**config.mk**
```make
export PLATFORM = ihp-sg13g2
export DESIGN_NAME = tst_chk_fifo
export DESIGN_NICKNAME = d
export VERILOG_FILES = /design/src/rtl/tst_chk_fifo.sv
export SDC_FILE = /design/constraint.sdc
export NUM_CORES = 1
export LEC_CHECK = 0
export BUFFER_PORTS_ARGS = -buffer_cell sg13g2_buf_1
export CAP_MARGIN = 20
export CORE_AREA = 24 24 342 313
export DETAILED_ROUTE_END_ITERATION = 16
export DIE_AREA = 0 0 366 337
export GPL_TIMING_DRIVEN = 0
export MAX_ROUTING_LAYER = Metal4
export PLACE_DENSITY_LB_ADDON = 0.05
export SYNTH_ARGS = -nofsm -noshare
export SYNTH_HDL_FRONTEND = slang
export SYNTH_SLANG_ARGS = --single-unit
export TNS_END_PERCENT = 30
```
**constraint.sdc**
```tcl
create_clock -name clk -period 1.45 [get_ports clk]
set_input_delay 0.29 -clock clk [delete_from_list [all_inputs] [get_ports clk]]
set_output_delay 0.29 -clock clk [all_outputs]
set_load 0.02 [all_outputs]
```
**src/rtl/tst_chk_fifo.sv**
```systemverilog
// Synchronous show-ahead FIFO: dout presents the head word whenever empty is low.
// Flush empties the FIFO and takes priority over a simultaneous push or pop.
module tst_chk_fifo #(
    parameter int AW = 4,
    parameter int DW = 32
) (
    input  logic          clk,
    input  logic          rst_n,
    input  logic          flush,
    input  logic [DW-1:0] din,
    input  logic          wr_en,
    input  logic          rd_en,
    output logic [DW-1:0] dout,
    output logic          full,
    output logic          empty
);

    localparam int DEPTH = 1 << AW;

    logic [DW-1:0] mem_r [DEPTH];
    logic [AW-1:0] wr_ptr_r;
    logic [AW-1:0] rd_ptr_r;
    logic [AW:0]   count_r;
    logic [AW:0]   count_s;
    logic          full_r;
    logic          push_s;
    logic          pop_s;

    // Qualify push/pop and derive the next occupancy.
    always_comb begin
        push_s = wr_en & ~full_r & ~flush;
        pop_s  = rd_en & (count_r != '0) & ~flush;
        if (flush) begin
            count_s = '0;
        end else if (push_s && !pop_s) begin
            count_s = count_r + (AW+1)'(1);
        end else if (pop_s && !push_s) begin
            count_s = count_r - (AW+1)'(1);
        end else begin
            count_s = count_r;
        end
    end

    // Storage array; no reset needed since occupancy gates every read.
    always_ff @(posedge clk) begin
        if (push_s) begin
            mem_r[wr_ptr_r] <= din;
        end
    end

    // Pointers, occupancy and the registered full flag.
    always_ff @(posedge clk or negedge rst_n) begin
        if (!rst_n) begin
            wr_ptr_r <= '0;
            rd_ptr_r <= '0;
            count_r  <= '0;
            full_r   <= 1'b0;
        end else begin
            count_r <= count_s;
            full_r  <= (count_s == (AW+1)'(DEPTH));
            if (flush) begin
                wr_ptr_r <= '0;
                rd_ptr_r <= '0;
            end else begin
                if (push_s) begin
                    wr_ptr_r <= wr_ptr_r + AW'(1);
                end
                if (pop_s) begin
                    rd_ptr_r <= rd_ptr_r + AW'(1);
                end
            end
        end
    end

    assign dout  = mem_r[rd_ptr_r];
    assign full  = full_r;
    assign empty = (count_r == '0);

endmodule

```
; ---- Word-level counts from Yosys, hierarchy flattened
; Memories as Yosys holds them, arrays and structs flattened.
; Index checks and enable logic that the tools add are counted.
[totals]
regBits = 14
mem_count = 1
wordCells = 33
ramBits = 512
[memory_table]
columns = memory, words, word_bits, read_ports, rd_ports_with_merged_regs, write_ports, line
row1 = mem_r, 16, 32, 1, 0, 1, 20  ; logic [DW-1:0] mem_r [DEPTH];
[classes]
n_mux = 9
reduce_logical = 8
addsub = 4
bitwise_logic = 6
eq_ne = 1
[ops]
columns = cell, count
row1 = 4-bit 2-to-1 mux, 4
row2 = 5-bit 2-to-1 mux, 3
row3 = "4-bit by 1-bit adder with 4-bit output, second input constant", 2
row4 = "5-bit by 1-bit adder with 5-bit output, second input constant", 1
row5 = "5-bit == test, second input constant", 1
row6 = 5-bit zero test, 1
row7 = 5-bit nonzero test, 1
row8 = "5-bit by 1-bit subtractor with 5-bit output, second input constant", 1
row9 = 1-bit bitwise AND, 4
row10 = 2-bit nonzero test, 2
row11 = 1-bit logical AND, 2
row12 = 1-bit zero test, 2
row13 = 1-bit 2-to-1 mux, 2
row14 = 1-bit NOT, 2

; ---- Depth between registers and ports, before layout
; Gate-level depths: netlist (run 1).
[logic_depth]
depth_word = 9
ltp_mapped = 9
depth_no_buf = 5

; ---- Least setup slack after synthesis (run 1)
; Ideal clock, no wire load.
[synth_path]
kind = register to output
startpoint = register rd_ptr_r[0]
endpoint = output port dout[27]
arrival_time_ns = 1.109
path_buffers = 3
path_stages_with_launch = 8
path_slack_ns = 0.051
path_cell_list = dfrbpq_1 buf_2 buf_4 buf_4 mux4_1 mux2_1 nand2_1 o21ai_1
[synth_via]
elab_chain_len = 1
[synth_lines]
columns = element, line
row1 = start: declaration, 22  ; logic [AW-1:0] rd_ptr_r;
row2 = start signal: assignment, 69  ; rd_ptr_r <= rd_ptr_r + AW'(1);
row3 = memory 16 x 32 bit, n/a
row4 = end: declaration, 13  ; output logic [DW-1:0] dout,
; Every way passes these cells.

; ---- Worst setup path in the final report (run 1)
[layout_path]
startpoint = register rd_ptr_r[0]
endpoint = output port dout[8]
; The elaborated chain is that of the path after synthesis.

==> results.yml, run 1 <==
timing:
  finalCritPeriodShare_pct: 132
  rsz0062_at_grt: "true"
  max_slew_margin_pct: 89.1
  final_hold_viol_count: 0
  drv_fanout: 1
  setup_violations: 32
  fmax_mhz: 524
  layout_setup_ws_ns: -0.458
  final_max_slew_viol_count: 0
  whs_ns: 0.174
  setup-tns-final_ns: -11.61
  tightest_slew_ns: 0.273
  min_period_ns: 1.91
  fin_worst_skew_ns: 0.00646
global_route:
  grt_pass1_wl_um: 144000
  grt_max_degree: 17
  grt_pass1_vias: 16300
  gr-total-overflow: 0
  antenna_found_initial: 0
  track_usage_pct: 14.9
synthesis:
  synth_top_cell_by_area: "dfrbpq_1"
  syn_area_per_cell_sq_um: 28.6
  synth_top_flop_cell: "dfrbpq_1"
  synth_warnings: 1
  synth_seq_cells: 526
  syn_area_sq_um: 45100
  synth_top_area_share_pct: 57.2
  synth_area_leaders: "dfrbpq_1 (57%), mux2_1 (21%), mux4_1 (12%), buf_8 (2.1%), buf_1 (1.3%)"
  ys_types: 33
  seq_area_frac_synth_pct: 57.2
  syn_inst: 1577
clocking:
  cts_root_buf: "buf_16"
  cts_tree: "built"
  cts.path.max_buffers: 3
  cts_inserted_buffers: 83
  worstSkewPairLatency_ns: 0.33
  path_clk_slew_ns: 0.03
  htreeDepth: 4
  clock-sinks: 526
power:
  p_sw_mw: 8.49
  p_clk_share_pct: 31.6
  ir_drop_uv: 7530
  netSwitchingFraction_pct: 18.7
  leakage_nw: 2520
  pwr-share-seq_pct: 47.8
  power_density_nw_per_um2: 770
  pwr-share-comb_pct: 20.6
  cellInternalPower_mw: 36.9
detailed_routing:
  drc_errors: 0
  wl_um: 102000
  vias: 14700
  viasPerCell: 6.08
  avgRoutedWirePerCell_um: 42.1
  first_iter_violations: 658
  drtAntennaViolNets: 0
  first_pass_iters: 5
die:
  initial_core_util_pct: 50.1
  die_width_um: 366
  dieArea_sq_um: 123000
  fp-row-count: 75
  core-area_sq_um: 90100
  io_pins: 71
  die_h_um: 337
  num_tap_cells: 0
setup_path:
  start_kind: "register"
  worstSetupPathType: "register to primary output"
  startpoint: "rd_ptr_r[0]$_DFFE_PN0P_"
  crit_path_end_kind: "primary output"
  crit_fanout: 8
  required_ns: 1.16
  regToRegStartpoint: "full$_DFF_PN0_"
  cp.arrival_ns: 1.62
placement:
  io_buffers: 36
  pre_cts_ws_ns: -1.48
  gp_congestion: 0.559
  dp_hpwl_um: 76100
  dp.cells: 2253
layout:
  final_nets: 2439
  multiInputGateArea_sq_um: 16800
  fill_cells: 3825
  finalNonFillerCells: 2415
  area.growth.synth_to_final_pct: 30.7
  final_common_cell: "mux2_1"
  final_util_pct: 65.4
  diodes: 0
  layout_common_cells: "mux2_1 (534), dfrbpq_1 (522), tiehi (512)"
  drive_above_1_share_pct: 17.4
  seqCellArea_sq_um: 25800
status:
  violations: "max-fanout violations, negative setup slack"
  status: "finished, violations left"
min_path:
  min_path_type: "input port to register"
  hp-start: "flush"
job:
  cap_violations: 0
-- cells in the mapped netlist, types with 3 or more instances --
cell type,number
nor3_2,3
buf_1,82
buf_4,28
and2_1,3
nand2b_1,3
buf_2,32
nand3b_1,4
nor2_1,27
nand4_1,5
inv_1,4
a21oi_1,25
mux4_1,138
buf_8,40
mux2_1,534
nand2_1,28
buf_16,9
nand3_1,9
nor3_1,4
nor2b_1,27
xor2_1,7
dfrbpq_1,526
o21ai_1,24
xnor2_1,5
-- flip-flops by register name (all words and copies together) (netlist names) --
signal / count
mem_r: 512
count_r: 5
rd_ptr_r: 4
wr_ptr_r: 4
full: 1
-- layout make-up --
class                      instances  share of cell area [%]
sequential                       526                    43.7
multi-input combinational        855                    28.5
timing repair buffer             232                    8.17
clock buffer                      97                    7.47
tie                              512                    6.31
buffer                           188                    5.81
inverter                           4                  0.0369
clock inverter                     1                  0.0123
-- worst paths after layout --
path                                            to  slack, ns  cells after the start
setup / recovery                           dout[8]      -0.46                     11
hold / removal             wr_ptr_r[3]$_DFFE_PN0P_       0.17                      2
setup reg to reg            mem_r[4][26]$_DFFE_PP_          0                     10
hold reg to reg             mem_r[4][15]$_DFFE_PP_       0.31                      1
max in group asynchronous     count_r[2]$_DFF_PN0_       0.96                      2
min in group asynchronous  rd_ptr_r[3]$_DFFE_PN0P_       0.39                      2
-- power groups by stage --
stage / registers (mW) / logic (mW) / clock network [mW]
floorplan: 21.7 / 5.39 / 0
global placement: 21.8 / 6.90 / 0
detailed placement: 21.8 / 7.28 / 0
CTS: 21.7 / 9.08 / 14.4
global route: 21.7 / 9.81 / 14.9
finish: 21.7 / 9.35 / 14.4
-- per-stage QoR --
step	total power, mW	area (sq um)
2_1_floorplan	27.0	48800
6_report	45.4	58900
3_5_place_dp	29.1	50000
3_3_place_gp	28.7	49100
5_1_grt	46.4	58900
4_1_cts	45.1	57700
-- cells by family (layout without fill, tap and decap cells) --
family	count (synthesis)	after routing	synth area share [%]
XOR/XNOR	12	12	0.386
multiplexers	672	672	33.2
other	1	512	0.0161
AO/OA/AOI/OAI	52	52	1.08
AND/OR/NAND/NOR	119	119	2.31
buffers and inverters	195	522	5.91
flip-flops	526	526	57.2
-- worst max-delay path: stages, from the launching register on --
cell	delay [ns]
dfrbpq_1	0.18
buf_8	0.09
buf_16	0.07
buf_16	0.07
buf_16	0.07
buf_16	0.07
buf_1	0.09
mux4_1	0.24
mux2_1	0.12
nand2_1	0.04
o21ai_1	0.09
buf_2	0.13
-- metal layers --
layer | GRT usage (%) | vias up | routed length, um
Metal1 | - | 7494 | -
Metal2 | 25.1 | 7012 | 53000
Metal3 | 18.5 | 176 | 47000
Metal4 | 0.265 | 0 | 1750
Metal5 | - | - | 0
-- what timing repair did --
action                     CTS  global route
setup buffers               31            36
hold buffers                 0             0
pin swaps                   17            13
setup endpoints to repair  421           372
gates resized for setup    431            87
Note: power is estimated with default switching activity, not from simulation.
==> run 2: changes to the inputs <==
- CORE_AREA: 24 24 342 313 -> 24 24 314 289
- DIE_AREA: 0 0 366 337 -> 0 0 338 313
==> results.yml, run 2 (synthesized netlist as in run 1, its figures left out) <==
status:
  status: "finished, violations left"
  violations: "max-fanout violations, negative setup slack"
layout:
  multiInputGateArea_sq_um: 16800
  final_nets: 2436
  layout_common_cells: "mux2_1 (534), dfrbpq_1 (521), tiehi (512)"
  largest_reg_flops: 512
  fin_area_sq_um: 58900
  seqCellArea_sq_um: 25800
  diodes: 0
  finalNonFillerCells: 2412
  regMostFlops: "mem_r"
  drive_above_1_share_pct: 17.7
  final_common_cell: "mux2_1"
  reg_top3: "mem_r: 512 flops, count_r: 5 flops"
  area.growth.synth_to_final_pct: 30.7
  fill_cells: 2489
  final_util_pct: 77.9
setup_path:
  worstSetupPathType: "register to primary output"
  cp.arrival_ns: 1.57
  start_kind: "register"
  r2r-end: "mem_r[8][5]$_DFFE_PP_"
  crit_fanout: 8
  required_ns: 1.16
  regToRegStartpoint: "full$_DFF_PN0_"
  worst-r2r-setup-slack_ns: 0
  crit_path_end_kind: "primary output"
  reg2regPathDepth: 10
clocking:
  cts_inserted_buffers: 83
  worstSkewPairLatency_ns: 0.33
  cts_root_buf: "buf_16"
  cts.path.max_buffers: 3
  htreeDepth: 4
  clock-sinks: 526
  cts_tree: "built"
  path_clk_slew_ns: 0.02
  cts_hold_buf: 0
timing:
  rsz0062_at_grt: "true"
  finalCritPeriodShare_pct: 128
  whs_ns: 0.185
  fmax_mhz: 537
  final_hold_viol_count: 0
  setup-tns-final_ns: -11.58
  layout_setup_ws_ns: -0.413
  setup_violations: 33
  fin_worst_skew_ns: 0.00754
  max_slew_margin_pct: 88.3
  drv_fanout: 1
  tightest_slew_ns: 0.294
  min_period_ns: 1.86
  final_max_slew_viol_count: 0
global_route:
  track_usage_pct: 16.8
  grt_pass1_vias: 16000
  grt_pass1_wl_um: 140000
  grt_max_degree: 17
  antenna_found_initial: 0
  gr-total-overflow: 0
die:
  initial_core_util_pct: 59.6
  die_width_um: 338
  dieArea_sq_um: 106000
  fp-row-count: 69
  io_pins: 71
  core-area_sq_um: 75600
  die_h_um: 313
  num_tap_cells: 0
placement:
  pre_cts_ws_ns: -1.30
  dp_hpwl_um: 73200
  io_buffers: 36
  gp_congestion: 0.570
  dp.cells: 2253
  place_area_sq_um: 50000
detailed_routing:
  avgRoutedWirePerCell_um: 42.0
  vias: 15000
  first_iter_violations: 778
  viasPerCell: 6.22
  drtAntennaViolNets: 0
  first_pass_iters: 5
  wl_um: 101000
  drc_errors: 0
power:
  power_density_nw_per_um2: 775
  ir_drop_uv: 26400
  power.total_mw: 45.7
  leakage_nw: 1650
min_path:
  min_path_cells: 2
  min_path_type: "input port to register"
  hp-start: "flush"
  holdPathEnd: "rd_ptr_r[3]$_DFFE_PN0P_"
job:
  cap_violations: 0
## run 2: changes by cell type in the layout (fill, tap and decap cells not counted), sizes merged
cell	change
buf	-3
## run 2: repair_timing
action | CTS | global route
gates resized for setup | 375 | 148
setup buffers | 19 | 44
pin swaps | 9 | 25
setup endpoints to repair | 421 | 380
## run 2: area by class of cell
class                   count  area share (%)
clock inverters             1          0.0123
multi-input cells         855            28.5
inverters                   4          0.0370
clock buffers              97            7.47
repair buffers            228            7.84
tie cells                 512            6.31
plain buffers             189            6.05
flip-flops and latches    526            43.7
## run 2: metal layers
| layer | up-vias | track usage (%) | wire length [um] |
|---|---|---|---|
| Metal1 | 7495 | - | - |
| Metal2 | 7220 | 28.8 | 52600 |
| Metal3 | 281 | 20.5 | 46000 |
| Metal4 | 0 | 0.296 | 2780 |
| Metal5 | - | - | 0 |
## run 2: power by group
group | total (mW) | switching (mW) | internal (mW)
clock | 14.3 | 4.60 | 9.70
combinational | 9.69 | 3.51 | 6.18
sequential | 21.7 | 0.434 | 21.3
total | 45.7 | 8.54 | 37.2
## run 2: worst max path at each step
stage | endpoint | depth (start not counted) | start
3_3_place_gp | dout[28] | 7 | rd_ptr_r[1]$_DFFE_PN0P_
5_1_grt | dout[11] | 10 | rd_ptr_r[0]$_DFFE_PN0P_
4_1_cts | dout[31] | 8 | rd_ptr_r[0]$_DFFE_PN0P_
3_5_place_dp | dout[31] | 8 | rd_ptr_r[0]$_DFFE_PN0P_
2_1_floorplan | dout[27] | 7 | rd_ptr_r[0]$_DFFE_PN0P_
6_report | dout[0] | 9 | rd_ptr_r[0]$_DFFE_PN0P_
## run 2: critical path: stages (launching register included)
cell	delay, ns
dfrbpq_2	0.21
buf_16	0.09
buf_2	0.09
buf_16	0.09
buf_16	0.09
mux4_1	0.23
mux2_1	0.13
nand2_1	0.05
o21ai_1	0.12
buf_2	0.14
==> run 3: changes to the inputs <==
- TNS_END_PERCENT: 30 -> default
==> results.yml, run 3 (synthesized netlist as in run 1, its figures left out) <==
job:
  cap_violations: 0
clocking:
  clock-sinks: 526
  cts.path.max_buffers: 3
  cts_inserted_buffers: 83
  cts_root_buf: "buf_16"
  worstSkewPairLatency_ns: 0.33
  htreeDepth: 4
  cts_tree: "built"
  path_clk_slew_ns: 0.03
timing:
  rsz0062_at_grt: "true"
  layout_setup_ws_ns: -0.419
  finalCritPeriodShare_pct: 129
  min_period_ns: 1.87
  tightest_slew_ns: 0.289
  setup_violations: 35
  setup-tns-final_ns: -11.62
  fin_worst_skew_ns: 0.00731
  drv_fanout: 1
  max_slew_margin_pct: 88.5
  final_max_slew_viol_count: 0
  fmax_mhz: 535
  final_hold_viol_count: 0
global_route:
  grt_pass1_wl_um: 140000
  antenna_found_initial: 0
  track_usage_pct: 16.8
  grt_pass1_vias: 16000
  grt_max_degree: 17
  gr-total-overflow: 0
die:
  fp-row-count: 69
  dieArea_sq_um: 106000
  die_h_um: 313
  io_pins: 71
  initial_core_util_pct: 59.6
  core-area_sq_um: 75600
  die_width_um: 338
  num_tap_cells: 0
layout:
  final_common_cell: "mux2_1"
  regMostFlops: "mem_r"
  diodes: 0
  area.growth.synth_to_final_pct: 30.7
  layout_common_cells: "mux2_1 (534), dfrbpq_1 (521), tiehi (512)"
  final_nets: 2437
  drive_above_1_share_pct: 17.8
  reg_top3: "mem_r: 512 flops, count_r: 5 flops"
  largest_reg_flops: 512
  final_util_pct: 78.0
setup_path:
  required_ns: 1.16
  crit_top_cell: "buf_16"
  worstSetupPathType: "register to primary output"
  crit_path_end_kind: "primary output"
  start_kind: "register"
  critical-path-max-stage-delay_ns: 0.23
  path_cells: "buf_16 > buf_2 > buf_16 > buf_16 > mux4_1 > mux2_1 > nand2_1 > o21ai_1 > buf_2"
  crit_fanout: 8
  worst-r2r-setup-slack_ns: 0
  crit_slowest_cell: "mux4_1"
  cp.arrival_ns: 1.58
placement:
  dp_hpwl_um: 73200
  gp_congestion: 0.570
  io_buffers: 36
power:
  ir_drop_uv: 26400
  netSwitchingFraction_pct: 18.7
  power.total_mw: 45.7
  p_sw_mw: 8.57
  pwr-share-seq_pct: 47.5
  pwr-share-comb_pct: 21.2
  cellInternalPower_mw: 37.2
  leakage_nw: 1650
  power_density_nw_per_um2: 776
  p_clk_share_pct: 31.3
detailed_routing:
  vias: 15000
  drtAntennaViolNets: 0
  first_iter_violations: 807
  wl_um: 101000
  avgRoutedWirePerCell_um: 42.0
  viasPerCell: 6.22
  drc_errors: 0
  first_pass_iters: 4
min_path:
  min_path_type: "input port to register"
status:
  violations: "max-fanout violations, negative setup slack"
  status: "finished, violations left"
## run 3: cell types whose count changed in the layout (fill, tap and decap cells not counted), sizes merged
cell  change
buf       +1
## run 3: power by group through the flow
stage               combinational, mW  clock, mW  sequential [mW]
global route                     10.1       14.9             21.8
floorplan                        5.39          0             21.7
CTS                              8.59       14.3             21.7
finish                           9.71       14.3             21.7
global placement                 6.82          0             21.8
detailed placement               7.20          0             21.8
## run 3: timing repair
item,CTS,global route
setup buffers,19,45
gates resized for setup,375,151
pin swaps,9,26
hold buffers,0,0
cloned,0,0
setup endpoints to repair,421,380
## run 3: final timing paths
check | start | endpoint | cells past startpoint
min in group asynchronous | rst_n | rd_ptr_r[3]$_DFFE_PN0P_ | 2
min | flush | rd_ptr_r[3]$_DFFE_PN0P_ | 2
max | rd_ptr_r[0]$_DFFE_PN0P_ | dout[0] | 9
max in group asynchronous | rst_n | full$_DFF_PN0_ | 2
max reg2reg | full$_DFF_PN0_ | mem_r[8][5]$_DFFE_PP_ | 10
min reg2reg | mem_r[7][2]$_DFFE_PP_ | mem_r[7][2]$_DFFE_PP_ | 1
## run 3: stage by stage
stage          setup WS, ns  hold WS, ns  std cells  instance area [sq um]
5_1_grt              -0.540        0.146       2413                  58900
3_3_place_gp         -0.583        0.308       2124                  49100
2_1_floorplan        0.0514        0.299       2088                  48800
4_1_cts              -0.469        0.145       2369                  56900
3_5_place_dp          -1.30        0.309       2253                  50000
6_report             -0.419        0.184       2413                  58900
## run 3: cell type report
cell class / instances / area (sq um)
plain buffers: 189 / 3570
clock buffers: 97 / 4400
clock inverters: 1 / 7.26
fillers: 2487 / 16700
inverters: 4 / 21.8
multi-input cells: 855 / 16800
flip-flops and latches: 526 / 25800
tie cells: 512 / 3720
repair buffers: 229 / 4640
## run 3: worst max-delay path: cells and delay by family, from the launching register on
kind / cells / cell delay, ns
DFF: 1 / 0.21
muxes: 2 / 0.36
and+or+nand+nor: 1 / 0.05
buffers and inverters: 5 / 0.50
AOI/OAI and AO/OA: 1 / 0.12
## run 3: per-layer routing
metal,routed length (um),vias to the layer above,global-route usage (%)
Metal5,0,-,-
Metal3,46000,310,20.5
Metal2,52800,7215,28.8
Metal1,-,7483,-
Metal4,2590,0,0.296
